[config.mk]
export PLATFORM = ihp-sg13g2
export DESIGN_NAME = serial_bit_feeder
export DESIGN_NICKNAME = d
export VERILOG_FILES = /design/src/rtl/serial_chain_pkg.sv /design/src/rtl/sbf_shift_reg.sv /design/src/rtl/serial_bit_feeder.sv
export SDC_FILE = /design/constraint.sdc
export NUM_CORES = 1
export LEC_CHECK = 0
export ABC_AREA = 1
export BUFFER_PORTS_ARGS = -buffer_cell sg13g2_buf_2
export CAP_MARGIN = 20
export CELL_PAD_IN_SITES_DETAIL_PLACEMENT = 0
export CELL_PAD_IN_SITES_GLOBAL_PLACEMENT = 1
export CORE_MARGIN = 24
export CORE_UTILIZATION = 39
export CTS_BUF_LIST = sg13g2_buf_8
export DETAILED_ROUTE_END_ITERATION = 8
export PLACE_DENSITY = 0.81
export SYNTH_ARGS = -nofsm -noshare
export SYNTH_HDL_FRONTEND = slang
export SYNTH_SLANG_ARGS = --single-unit
[constraint.sdc]
create_clock -name clk -period 1.25 [get_ports clk]
set_input_delay 0 -clock clk [delete_from_list [all_inputs] [get_ports clk]]
set_output_delay 0 -clock clk [all_outputs]
set_load 0.005 [all_outputs]
[src/rtl/serial_chain_pkg.sv]
// Shared definitions for the serial pattern-detector chain: feeder state
// encodings, the default idle line level and a width helper.
package serial_chain_pkg;

  typedef enum logic {
    FEED_IDLE  = 1'b0,
    FEED_SHIFT = 1'b1
  } feed_state_e;

  // Idle fill level; the detector benches assume the same value.
  localparam logic FEED_IDLE_LEVEL = 1'b0;

  function automatic int unsigned clog2(input int unsigned n);
    int unsigned r;
    r = 0;
    for (int unsigned v = n - 1; v > 0; v = v >> 1) begin
      r = r + 1;
    end
    return r;
  endfunction

endpackage

[src/rtl/sbf_shift_reg.sv]
// Loadable shift register for the feeder. The first bit of a loaded word is
// exposed combinationally; the register keeps only the bits still to be sent.
module sbf_shift_reg #(
  parameter int unsigned WIDTH     = 8,
  parameter bit          MSB_FIRST = 1'b1
) (
  input  logic             clk,
  input  logic             reset,
  input  logic             load_i,
  input  logic             shift_i,
  input  logic [WIDTH-1:0] data_i,
  output logic             first_bit_c_o,
  output logic             head_bit_c_o
);

  logic [WIDTH-1:0] sr_q;
  logic [WIDTH-1:0] sr_d;

  assign first_bit_c_o = MSB_FIRST ? data_i[WIDTH-1] : data_i[0];
  assign head_bit_c_o  = MSB_FIRST ? sr_q[WIDTH-1]   : sr_q[0];

  // On load the first bit goes straight to the output stage, so store the rest.
  always_comb begin
    sr_d = sr_q;
    if (load_i) begin
      sr_d = MSB_FIRST ? (data_i << 1) : (data_i >> 1);
    end else if (shift_i) begin
      sr_d = MSB_FIRST ? (sr_q << 1) : (sr_q >> 1);
    end
  end

  always_ff @(posedge clk) begin
    if (reset) begin
      sr_q <= '0;
    end else begin
      sr_q <= sr_d;
    end
  end

endmodule

[src/rtl/serial_bit_feeder.sv]
// Parallel-to-serial front end for the pattern-detector chain: accepts words on
// a valid/ready handshake and streams one bit per clock with no inter-word gap.
module serial_bit_feeder
  import serial_chain_pkg::*;
#(
  parameter int unsigned WIDTH      = 8,
  parameter bit          MSB_FIRST  = 1'b1,
  parameter logic        IDLE_LEVEL = FEED_IDLE_LEVEL,
  parameter int unsigned CNT_W      = 16
) (
  input  logic             clk,
  input  logic             reset,
  input  logic [WIDTH-1:0] in_data,
  input  logic             in_valid,
  output logic             in_ready,
  output logic             bit_out,
  output logic             bit_valid,
  output logic             last_bit,
  output logic             busy,
  output logic [CNT_W-1:0] word_count
);

  localparam int unsigned BC_W = (WIDTH > 1) ? clog2(WIDTH) : 1;
  localparam logic [BC_W-1:0] LAST_IDX = BC_W'(WIDTH - 1);

  feed_state_e      state_q, state_d;
  logic [BC_W-1:0]  bit_cnt_q, bit_cnt_d;
  logic             bit_out_q, bit_out_d;
  logic             bit_valid_q, bit_valid_d;
  logic             last_bit_q, last_bit_d;
  logic [CNT_W-1:0] word_cnt_q, word_cnt_d;

  logic at_last_c;
  logic accept_c;
  logic load_c;
  logic shift_c;
  logic first_bit_c;
  logic head_bit_c;

  sbf_shift_reg #(
    .WIDTH     (WIDTH),
    .MSB_FIRST (MSB_FIRST)
  ) u_shift (
    .clk           (clk),
    .reset         (reset),
    .load_i        (load_c),
    .shift_i       (shift_c),
    .data_i        (in_data),
    .first_bit_c_o (first_bit_c),
    .head_bit_c_o  (head_bit_c)
  );

  assign at_last_c = (state_q == FEED_SHIFT) && (bit_cnt_q == LAST_IDX);
  assign in_ready  = ~reset & ((state_q == FEED_IDLE) | at_last_c);
  assign accept_c  = in_valid & in_ready;

  // bit_cnt_q is the index of the bit currently on bit_out.
  always_comb begin
    state_d     = state_q;
    bit_cnt_d   = bit_cnt_q;
    bit_out_d   = IDLE_LEVEL;
    bit_valid_d = 1'b0;
    last_bit_d  = 1'b0;
    word_cnt_d  = word_cnt_q;
    load_c      = 1'b0;
    shift_c     = 1'b0;

    if (at_last_c) begin
      word_cnt_d = CNT_W'(word_cnt_q + 1'b1);
    end

    if (accept_c) begin
      state_d     = FEED_SHIFT;
      bit_cnt_d   = '0;
      bit_out_d   = first_bit_c;
      bit_valid_d = 1'b1;
      last_bit_d  = (WIDTH == 1);
      load_c      = 1'b1;
    end else if ((state_q == FEED_SHIFT) && !at_last_c) begin
      bit_cnt_d   = BC_W'(bit_cnt_q + 1'b1);
      bit_out_d   = head_bit_c;
      bit_valid_d = 1'b1;
      last_bit_d  = (BC_W'(bit_cnt_q + 1'b1) == LAST_IDX);
      shift_c     = 1'b1;
    end else begin
      state_d = FEED_IDLE;
    end
  end

  always_ff @(posedge clk) begin
    if (reset) begin
      state_q     <= FEED_IDLE;
      bit_cnt_q   <= '0;
      bit_out_q   <= IDLE_LEVEL;
      bit_valid_q <= 1'b0;
      last_bit_q  <= 1'b0;
      word_cnt_q  <= '0;
    end else begin
      state_q     <= state_d;
      bit_cnt_q   <= bit_cnt_d;
      bit_out_q   <= bit_out_d;
      bit_valid_q <= bit_valid_d;
      last_bit_q  <= last_bit_d;
      word_cnt_q  <= word_cnt_d;
    end
  end

  assign bit_out    = bit_out_q;
  assign bit_valid  = bit_valid_q;
  assign last_bit   = last_bit_q;
  assign busy       = bit_valid_q;
  assign word_count = word_cnt_q;

endmodule

After elaboration in Yosys (flattened, before gate mapping):

Cells that the tools add are included.
Widths: inputs -> output; s select.

* bits in registers: 30
* bits in latches: 0
* RAM bits: 0
* memory bits (read-only): 0
* bits of input ports: 11
* output and inout port bits: 21
* word-level logic and storage cells: 34
* memories kept: 0

* add/subtract/negate cells: 2
* multipliers: 0
* div/mod/pow operators: 0
* order comparisons: 0
* equal/unequal tests: 3
* shift operators: 0
* muxes and demuxes: 10
* bitwise operators: 6
* reductions and logical operators: 6

Operators with widths (count)
* $add 16x1->16 const B: 1
* $mux 8: 2
* $mux 1: 8
* $eq 3x3->1 const B: 2
* $add 3x1->3 const B: 1
* $not 1->1: 3
* $reduce_or 3->1: 1
* $and 1x1->1: 2
* $logic_and 1x1->1: 2
* $ne 2x2->1 const B: 1
* $reduce_bool 2->1: 1
* $reduce_or 2->1: 1
* $logic_not 1->1: 1
* $or 1x1->1: 1

Depth between registers and ports, before layout:

Gate-level depths: netlist of run 1.

* word-level depth: 8
* gate-level depth with buffers: 10
* gate-level depth less buffers: 10

By module:

From an unflattened synthesis of run 1, not the netlist that was laid out.

* cell total of the unflattened synthesis: 168
* area, all modules: 2598.1 sq um

By module, submodules not included
* serial_bit_feeder: instances 1, cells an instance 117, area an instance 1886.9 sq um
* sbf_shift_reg: instances 1, cells an instance 51, area an instance 711.2 sq um

Worst setup path before layout of run 1:

Ideal clock, no wire load.

* path type: register to register
* from: reg bit_cnt_q[0]
* to: reg word_cnt_q[14] (netlist: word_count[14])
* library setup time: 0.118 ns
* arrival: 1.210 ns
* data required time: 1.132 ns
* setup slack: -0.078 ns
* stages on the path, launching flop included: 10
* buffers on the path: 0
* clock period less this slack: 1.328 ns
* cells stage by stage: dfrbpq_1 -> nand2_2 -> nor2_2 -> nand4_1 -> nor3_2 -> nand4_1 -> nor3_2 -> and2_1 -> nor2_1 -> nor2_2

* word-level cells in the longest chain between the ends: 2

RTL lines
* from (decl): line serial_bit_feeder.sv:27 `logic [BC_W-1:0] bit_cnt_q, bit_cnt_d;`
* from (signal assigned): line serial_bit_feeder.sv:100 `bit_cnt_q <= bit_cnt_d;`
* $eq 3x3->1: line serial_bit_feeder.sv:53 `assign at_last_c = (state_q == FEED_SHIFT) && (bit_cnt_q == LAST_IDX);`
* $logic_and 1x1->1: line serial_bit_feeder.sv:53
* to (signal assigned): line serial_bit_feeder.sv:104 `word_cnt_q <= word_cnt_d;`
* to (decl): line serial_bit_feeder.sv:31 `logic [CNT_W-1:0] word_cnt_q, word_cnt_d;`

No other way between the ends.
A chain may end at the register's enable or synchronous reset.

Worst setup path in the final report of run 1:

* from: reg word_cnt_q[1] (netlist: word_count[1])
* to: reg word_cnt_q[15] (netlist: word_count[15])

* word-level cells in the longest chain between the ends: 1

RTL lines
* $add 16x1->16: line serial_bit_feeder.sv:69 `word_cnt_d = CNT_W'(word_cnt_q + 1'b1);`

No other way between the ends.

==> results.tsv, run 1 <==
stage	metric	value	unit
critical_path	startpoint of the most critical setup path	word_count[1]	
global_route	Metal3 Resource Use GR	0.0670	
sta	Worst Slack Setup Final	-0.0976	ns
final_layout	number of fill cells	340	
clock_tree	clock transition at the registers of the reported paths	0.03	ns
die	placement row count	20	
critical_path	highest net fanout along the worst path	3	
clock_tree	clock buffer count from CTS	9	
drt	First DRT Iteration DRCs	35	
global_route	pin count of the biggest net entering global routing	9	
synthesis	YS warnings	1	
sta	Achievable Freq	742	MHz
sta	pin slew with the least headroom to its limit	0.180	ns
global_route	wire length of the first global-routing pass	7.58	mm
final_layout	area occupied by multi-input gates	900	um2
drt	Wirelength per Cell	18.7	um
critical_path	crit path to	word_count[15]	
drt	Vias per Instance	4.76	
critical_path	crit-path cells	nand2_2 > nor3_2 > nand4_1 > nor3_2 > nand4_1 > nor3_2 > buf_1 > nand3_1 > nand2_1 > nor2b_1	
synthesis	count of unique library cells instantiated by Yosys	20	
sta	Min Clock Period, post-route	1.35	ns
die	Initial Util	0.414	
placement	count of buffers inserted at the top-level ports	31	
clock_tree	clock latency at the later pin of the worst-skew pair	0.17	ns
die	n_taps	0	
final_layout	area growth from synthesis to layout	43.4	%
pwr	P per Cell Area	633	nW/um2
placement	placed standard-cell area	3130	um2
clock_tree	clock tree from TritonCTS	done	
critical_path	master of the slowest instance on the critical path	nand4_1	
global_route	Metal2 GRT Util	0.112	
die	number of top-level pins	32	
drt	number of vias in the routed layout	1251	
global_route	gr busiest metal	Metal2	
sta	number of max-fanout violations in the final report	0	
global_route	Tot GR Track Use	0.0434	
synthesis	cell area after synthesis	2490	um2
synthesis	post-synthesis area per instance	16.4	um2
sta	Relative slew margins	0.928	
placement	half-perimeter wire length after placement	3.65	mm
critical_path	worst-case reg-to-reg path depth	10	
final_layout	fraction of layout cells with a size suffix above 1	0.297	
outcome	run status	finished, violations left	
die	floorplan die area	16400	um2
die	overall die height	128	um
sta	fraction of the cycle the final worst path needs	1.08	
critical_path	data arrival at the endpoint of the critical path	1.40	ns
drt	detailed-route wire length	4.93	mm
critical_path	Crit Reg-Reg Endpoint	word_count[15]	
critical_path	Critical Path End Type	register	
drt	first drt pass iteration count	6	
final_layout	Total Nets Final	269	
pwr	maximum vdd ir drop	6.38	mV
outcome	violations in the final reports	setup timing	
die	overall die width	128	um
synthesis	proportion of synthesized chip area in sequential cells	0.590	
critical_path	r2r setup slk	-0.1	ns
final_layout	highest-count cells in the layout ignoring fill and taps	38 x buf_2, 31 x buf_1, 30 x tiehi, 29 x nor2_1, 26 x dfrbpq_1	
sta	final count of negative-setup-slack endpoints	4	
global_route	Metal4 Usage GRT	0	
critical_path	category of the most critical setup path	register to register	
drt	count of nets left with antenna violations after detail routing	0	
sta	final number of hold-violating endpoints	0	
final_layout	leading cell type in the layout, fill and taps excluded	buf_2	
drt	DRC	0	
critical_path	critical path's largest stage delay	0.20	ns
sta	clock tree skew after final layout	0.00285	ns
critical_path	Worst setup SP type	register	
synthesis	cell count after synthesis	152	
clock_tree	count of H-tree levels built during CTS	3	
die	placeable core region	6020	um2
final_layout	utilization after layout	0.593	
critical_path	cell seen most often among critical-path stages	nor3_2	
critical_path	launching point of the worst reg2reg path	word_count[1]	
global_route	via count of the first global-routing pass	1263	
clock_tree	maximum clock insertion buffer count	2	
sta	max-slew violations	0	
clock_tree	clock tree root buffer cell	buf_8	
critical_path	Critical Path RT	1.30	ns
global_route	antenna violations before repair	0	
synthesis	cell type with the highest aggregate area in the netlist	dfrbpq_1	
final_layout	antenna fix cells	0	
global_route	total grt overflow	0	
sta	unrepaired setup endpoints after global routing	true	
pwr	leakage power	172	nW
clock_tree	clock sink count	30	
final_layout	footprint of the flip-flops and latches	1480	um2
synthesis	top area cells in the synthesized netlist	dfrbpq_1 59%, nor2_1 9.6%, nor3_1 5.5%	
final_layout	post-layout instance area	3570	um2
worst_hold_path	Worst Hold Class	input pin to register	
synthesis	post-synthesis register bit count	30	
placement	last weighted congestion value of the routability-driven placer	0.492	
job	MaxCap Viol Count	0	
synthesis	share of the synthesized area in the top cell type	0.590	
[cell usage after synthesis, drive strengths merged]
cell / n
inv: 23
and2: 1
nand2: 14
nand3: 2
dfrbpq: 30
nor4: 1
tiehi: 1
a221oi: 6
nand4: 3
nor2: 35
nor2b: 8
o21ai: 3
nand2b: 1
buf: 4
a22oi: 2
nor3: 18
[worst min path at each step]
stage / to / start / depth (start not counted) / slack, ns
after global placement: u_shift.sr_q[3] / reset / 2 / 0.19
after detailed placement: bit_out / in_data[7] / 3 / 0.20
after global routing: u_shift.sr_q[3] / reset / 2 / 0.02
after floorplan: bit_out / in_data[7] / 2 / 0.12
final: u_shift.sr_q[3] / reset / 2 / 0.02
after CTS: bit_out / in_data[7] / 3 / 0.02
[worst max-delay path, delay by kind of cell, from the launching register on]
family	cells	cell delay [ns]
simple gates	9	0.92
flops	1	0.19
buf+inv	1	0.13
[layer usage]
| layer | routed length, um | vias to the layer above | part of all wire |
|---|---|---|---|
| Metal1 | - | 706 | - |
| Metal5 | 0 | - | 0 |
| Metal2 | 2780 | 535 | 0.56 |
| Metal3 | 2090 | 10 | 0.42 |
| Metal4 | 56 | 0 | 0.011 |
[state kept, by name (all words and copies together) (netlist names)]
name          flops
state_q           1
bit_out           1
bit_cnt_q         3
word_count       16
u_shift.sr_q      7
bit_valid         1
last_bit          1
[timing repair]
action / in CTS / in global routing
resized for setup: 2 / 25
pin swaps: 1 / 11
setup endpoints to repair: 4 / 19
endpoints found under the hold margin: 0 / 0
setup buffers: 8 / 11
hold buffers: 0 / 0
[logic make-up after synthesis]
kind of cell / Yosys count / synth area share
buf+inv: 27 / 0.0626
simple gates: 83 / 0.290
compound gates: 11 / 0.0546
flops: 30 / 0.590
other cells: 1 / 0.00291
[power by group]
part           switching [mW]  internal, mW
combinational          0.0531        0.0423
sequential            0.00594          1.33
clock                   0.292         0.544
[final cells by class]
class | count | area share
Clock inverter | 7 | 0.0107
Multi-Input combinational cell | 94 | 0.252
Inverter | 23 | 0.0381
Timing Repair Buffer | 70 | 0.166
Sequential cell | 30 | 0.413
Tie cell | 30 | 0.0609
Clock buffer | 9 | 0.0594
[per-stage QoR]
stage               setup slack, ns  std cells  hold WS (ns)  TNS, ns  total power [mW]
finish                      -0.0976        263        0.0183   -0.259              2.26
global route                 -0.239        263        0.0238    -1.54              2.35
CTS                         -0.0536        256        0.0205  -0.0917              2.27
detailed placement          -0.0963        232         0.200   -0.241              1.42
global placement            -0.0318        232         0.192  -0.0585              1.42
floorplan                   -0.0728        181         0.123   -0.171              1.39
(Power assumes the default switching activity.)
==> inputs of run 2 (changes only) <==
- CAP_MARGIN: 20 -> 30
- CORE_UTILIZATION: 39 -> 43
- GPL_ROUTABILITY_DRIVEN: default -> 1
- PLACE_DENSITY: 0.81 -> 0.85
- clock period: 1.25 -> 1.4 ns (I/O delays scaled with it)
==> run 2 against run 1 <==
The flow still finishes with violations (setup timing); non-clock buffer count shrank 15; via count fell by 3.7%; critical path type unchanged; core utilization grew 2.4 points; combinational power fell by 21%; maximum frequency decreased by 5.2%; critical endpoint unchanged; first-iteration DRC count grew 110%.
==> results.tsv, run 2 (synthesis gave the netlist of run 1 again) <==
stage	metric	value	unit	change
pwr	P per Cell Area	589	nW/um2	-7.0%
placement	last weighted congestion value of the routability-driven placer	0.514		+4.6%
die	n_taps	0		unchanged
critical_path	cell seen most often among critical-path stages	nor3_2		
drt	Metal2 wire length	2.68	mm	-3.7%
drt	DRC	0		unchanged
job	MaxCap Viol Count	0		unchanged
outcome	violations in the final reports	setup timing		
drt	Detail Route Metal4 WL	41	um	-27%
clock_tree	count of H-tree levels built during CTS	3		unchanged
pwr	Tot Pwr	1.98	mW	-12%
critical_path	data arrival at the endpoint of the critical path	1.48	ns	+0.08 ns
placement	count of buffers inserted at the top-level ports	31		unchanged
global_route	pin count of the biggest net entering global routing	9		unchanged
die	overall die width	124	um	-3.0%
sta	clock tree skew after final layout	0.00153	ns	-0.00132 ns
final_layout	highest-count cells in the layout ignoring fill and taps	32 x nor2_1, 32 x buf_2, 30 x tiehi, 28 x dfrbpq_1		
global_route	total grt overflow	0		unchanged
critical_path	worst-case reg-to-reg path depth	10		unchanged
sta	final hold slack	0.0162	ns	-0.00213 ns
die	overall die height	124	um	-3.0%
global_route	antenna violations before repair	0		unchanged
critical_path	Worst setup SP type	register		
die	placement row count	19		-5.0%
critical_path	category of the most critical setup path	register to register		
sta	Relative slew margins	0.921		-0.00675
final_layout	antenna fix cells	0		unchanged
drt	count of nets left with antenna violations after detail routing	0		unchanged
critical_path	Critical Path End Type	register		
critical_path	highest net fanout along the worst path	4		+1
final_layout	area growth from synthesis to layout	34.9	%	
critical_path	Critical Path RT	1.45	ns	+0.15 ns
die	number of top-level pins	32		unchanged
drt	highest metal layer with signal wires	Metal4		
sta	number of max-fanout violations in the final report	0		unchanged
die	floorplan die area	15400	um2	-5.9%
drt	detailed-route wire length	4.64	mm	-5.8%
critical_path	launching point of the worst reg2reg path	word_count[2]		
sta	final count of negative-setup-slack endpoints	4		unchanged
drt	DR WL Metal3	1.92	mm	-8.0%
final_layout	Total Nets Final	254		-5.6%
sta	max-slew violations	0		unchanged
drt	Wirelength per Cell	19.1	um	+2.0%
global_route	Tot GR Track Use	0.0430		-0.000412
clock_tree	clock tree root buffer cell	buf_8		
worst_hold_path	worst hold path depth	2		unchanged
sta	Worst Slack Setup Final	-0.0219	ns	+0.0758 ns
global_route	wire length of the first global-routing pass	6.98	mm	-7.9%
sta	final number of hold-violating endpoints	0		unchanged
pwr	maximum vdd ir drop	9.21	mV	+44%
outcome	run status	finished, violations left		
die	placeable core region	5450	um2	-9.6%
final_layout	Largest register FFs	16		unchanged
critical_path	crit-path cells	inv_2 > nor3_2 > nand4_1 > nor3_2 > nand4_1 > nor3_2 > buf_1 > nand3_1 > nand2_1 > nor2b_1		
drt	First DRT Iteration DRCs	75		+110%
drt	number of vias in the routed layout	1205		-3.7%
final_layout	fraction of layout cells with a size suffix above 1	0.235		-0.0620
clock_tree	maximum clock insertion buffer count	2		unchanged
sta	unrepaired setup endpoints after global routing	true		
clock_tree	clock tree from TritonCTS	done		
worst_hold_path	min-delay src	reset		
pwr	leakage power	146	nW	-15%
clock_tree	clock transition at the registers of the reported paths	0.02	ns	about the same
sta	Min Clock Period, post-route	1.42	ns	+0.0742 ns
die	Initial Util	0.458		+0.0438
clock_tree	number of buffers inserted by hold repair at cts	0		unchanged
drt	Vias per Instance	4.96		+4.3%
sta	fraction of the cycle the final worst path needs	1.02		-0.0625
worst_hold_path	Worst Hold Class	input pin to register		
placement	half-perimeter wire length after placement	3.61	mm	-0.99%
critical_path	master of the slowest instance on the critical path	nand4_1		
worst_hold_path	WHS Endpoint	word_count[10]		
clock_tree	clock buffer count from CTS	9		unchanged
sta	pin slew with the least headroom to its limit	0.197	ns	+0.0169 ns
clock_tree	clock latency at the later pin of the worst-skew pair	0.17	ns	about the same
sta	Achievable Freq	703	MHz	-5.2%
critical_path	r2r setup slk	-0.02	ns	+0.08 ns
drt	first drt pass iteration count	4		-2
critical_path	critical path's largest stage delay	0.22	ns	+0.02 ns
global_route	via count of the first global-routing pass	1156		-8.5%
clock_tree	clock sink count	30		unchanged
critical_path	Crit Reg-Reg Endpoint	word_count[15]		
## run 2: cell types whose count changed in the layout (fill, tap and decap cells not counted), sizes merged
| cell | delta |
|---|---|
| buf | -15 |
| inv | -5 |
## run 2: how the worst max path moves through the flow
stage | startpoint | end | slack, ns | cells past startpoint
floorplan | bit_cnt_q[0] | word_count[14] | 0.07 | 9
global placement | word_count[1] | word_count[14] | 0.08 | 9
detailed placement | word_count[1] | word_count[14] | 0.03 | 9
CTS | word_count[1] | word_count[14] | 0.02 | 9
global route | word_count[2] | word_count[15] | -0.17 | 10
finish | word_count[2] | word_count[15] | -0.02 | 10
## run 2: cell type report
| cell class | count | area [um2] |
|---|---|---|
| fill | 300 | 2080 |
| sequential | 30 | 1470 |
| multi-input combinational | 94 | 864 |
| timing repair buffer | 55 | 457 |
| tie | 30 | 218 |
| clock buffer | 9 | 212 |
| inverter | 23 | 129 |
| clock inverter | 2 | 10.9 |
## run 2: per-stage QoR
step	area, um2	std cells	worst slack, ns	TNS (ns)	util
floorplan	2700	181	0.0716	0	-
global placement	3050	221	0.0758	0	0.560
CTS	3270	232	0.0230	0	0.601
global route	3360	243	-0.167	-0.723	0.618
detailed placement	3050	221	0.0282	0	0.560
finish	3360	243	-0.0219	-0.0736	0.618
## run 2: power breakdown
group / internal (mW) / switching [mW] / total, mW
Sequential: 1.18 / 0.00595 / 1.19
Combinational: 0.0300 / 0.0452 / 0.0753
Clock: 0.474 / 0.242 / 0.717
Total: 1.69 / 0.294 / 1.98
## run 2: critical path: cells and delay by family, from the launching register on
kind          cells  cell delay [ns]
buf+inv           2             0.16
flops             1             0.21
simple gates      8             0.94
## run 2: routing by layer
| metal | global-route usage | vias to the layer above |
|---|---|---|
| Metal5 | 0 | - |
| Metal4 | 0 | 0 |
| Metal3 | 0.0622 | 14 |
| Metal2 | 0.116 | 523 |
| Metal1 | - | 668 |
## run 2: repair_timing
item                                    CTS  global route
gates resized for setup                   0             5
endpoints found under the setup margin    0            10
setup buffers                             0            11
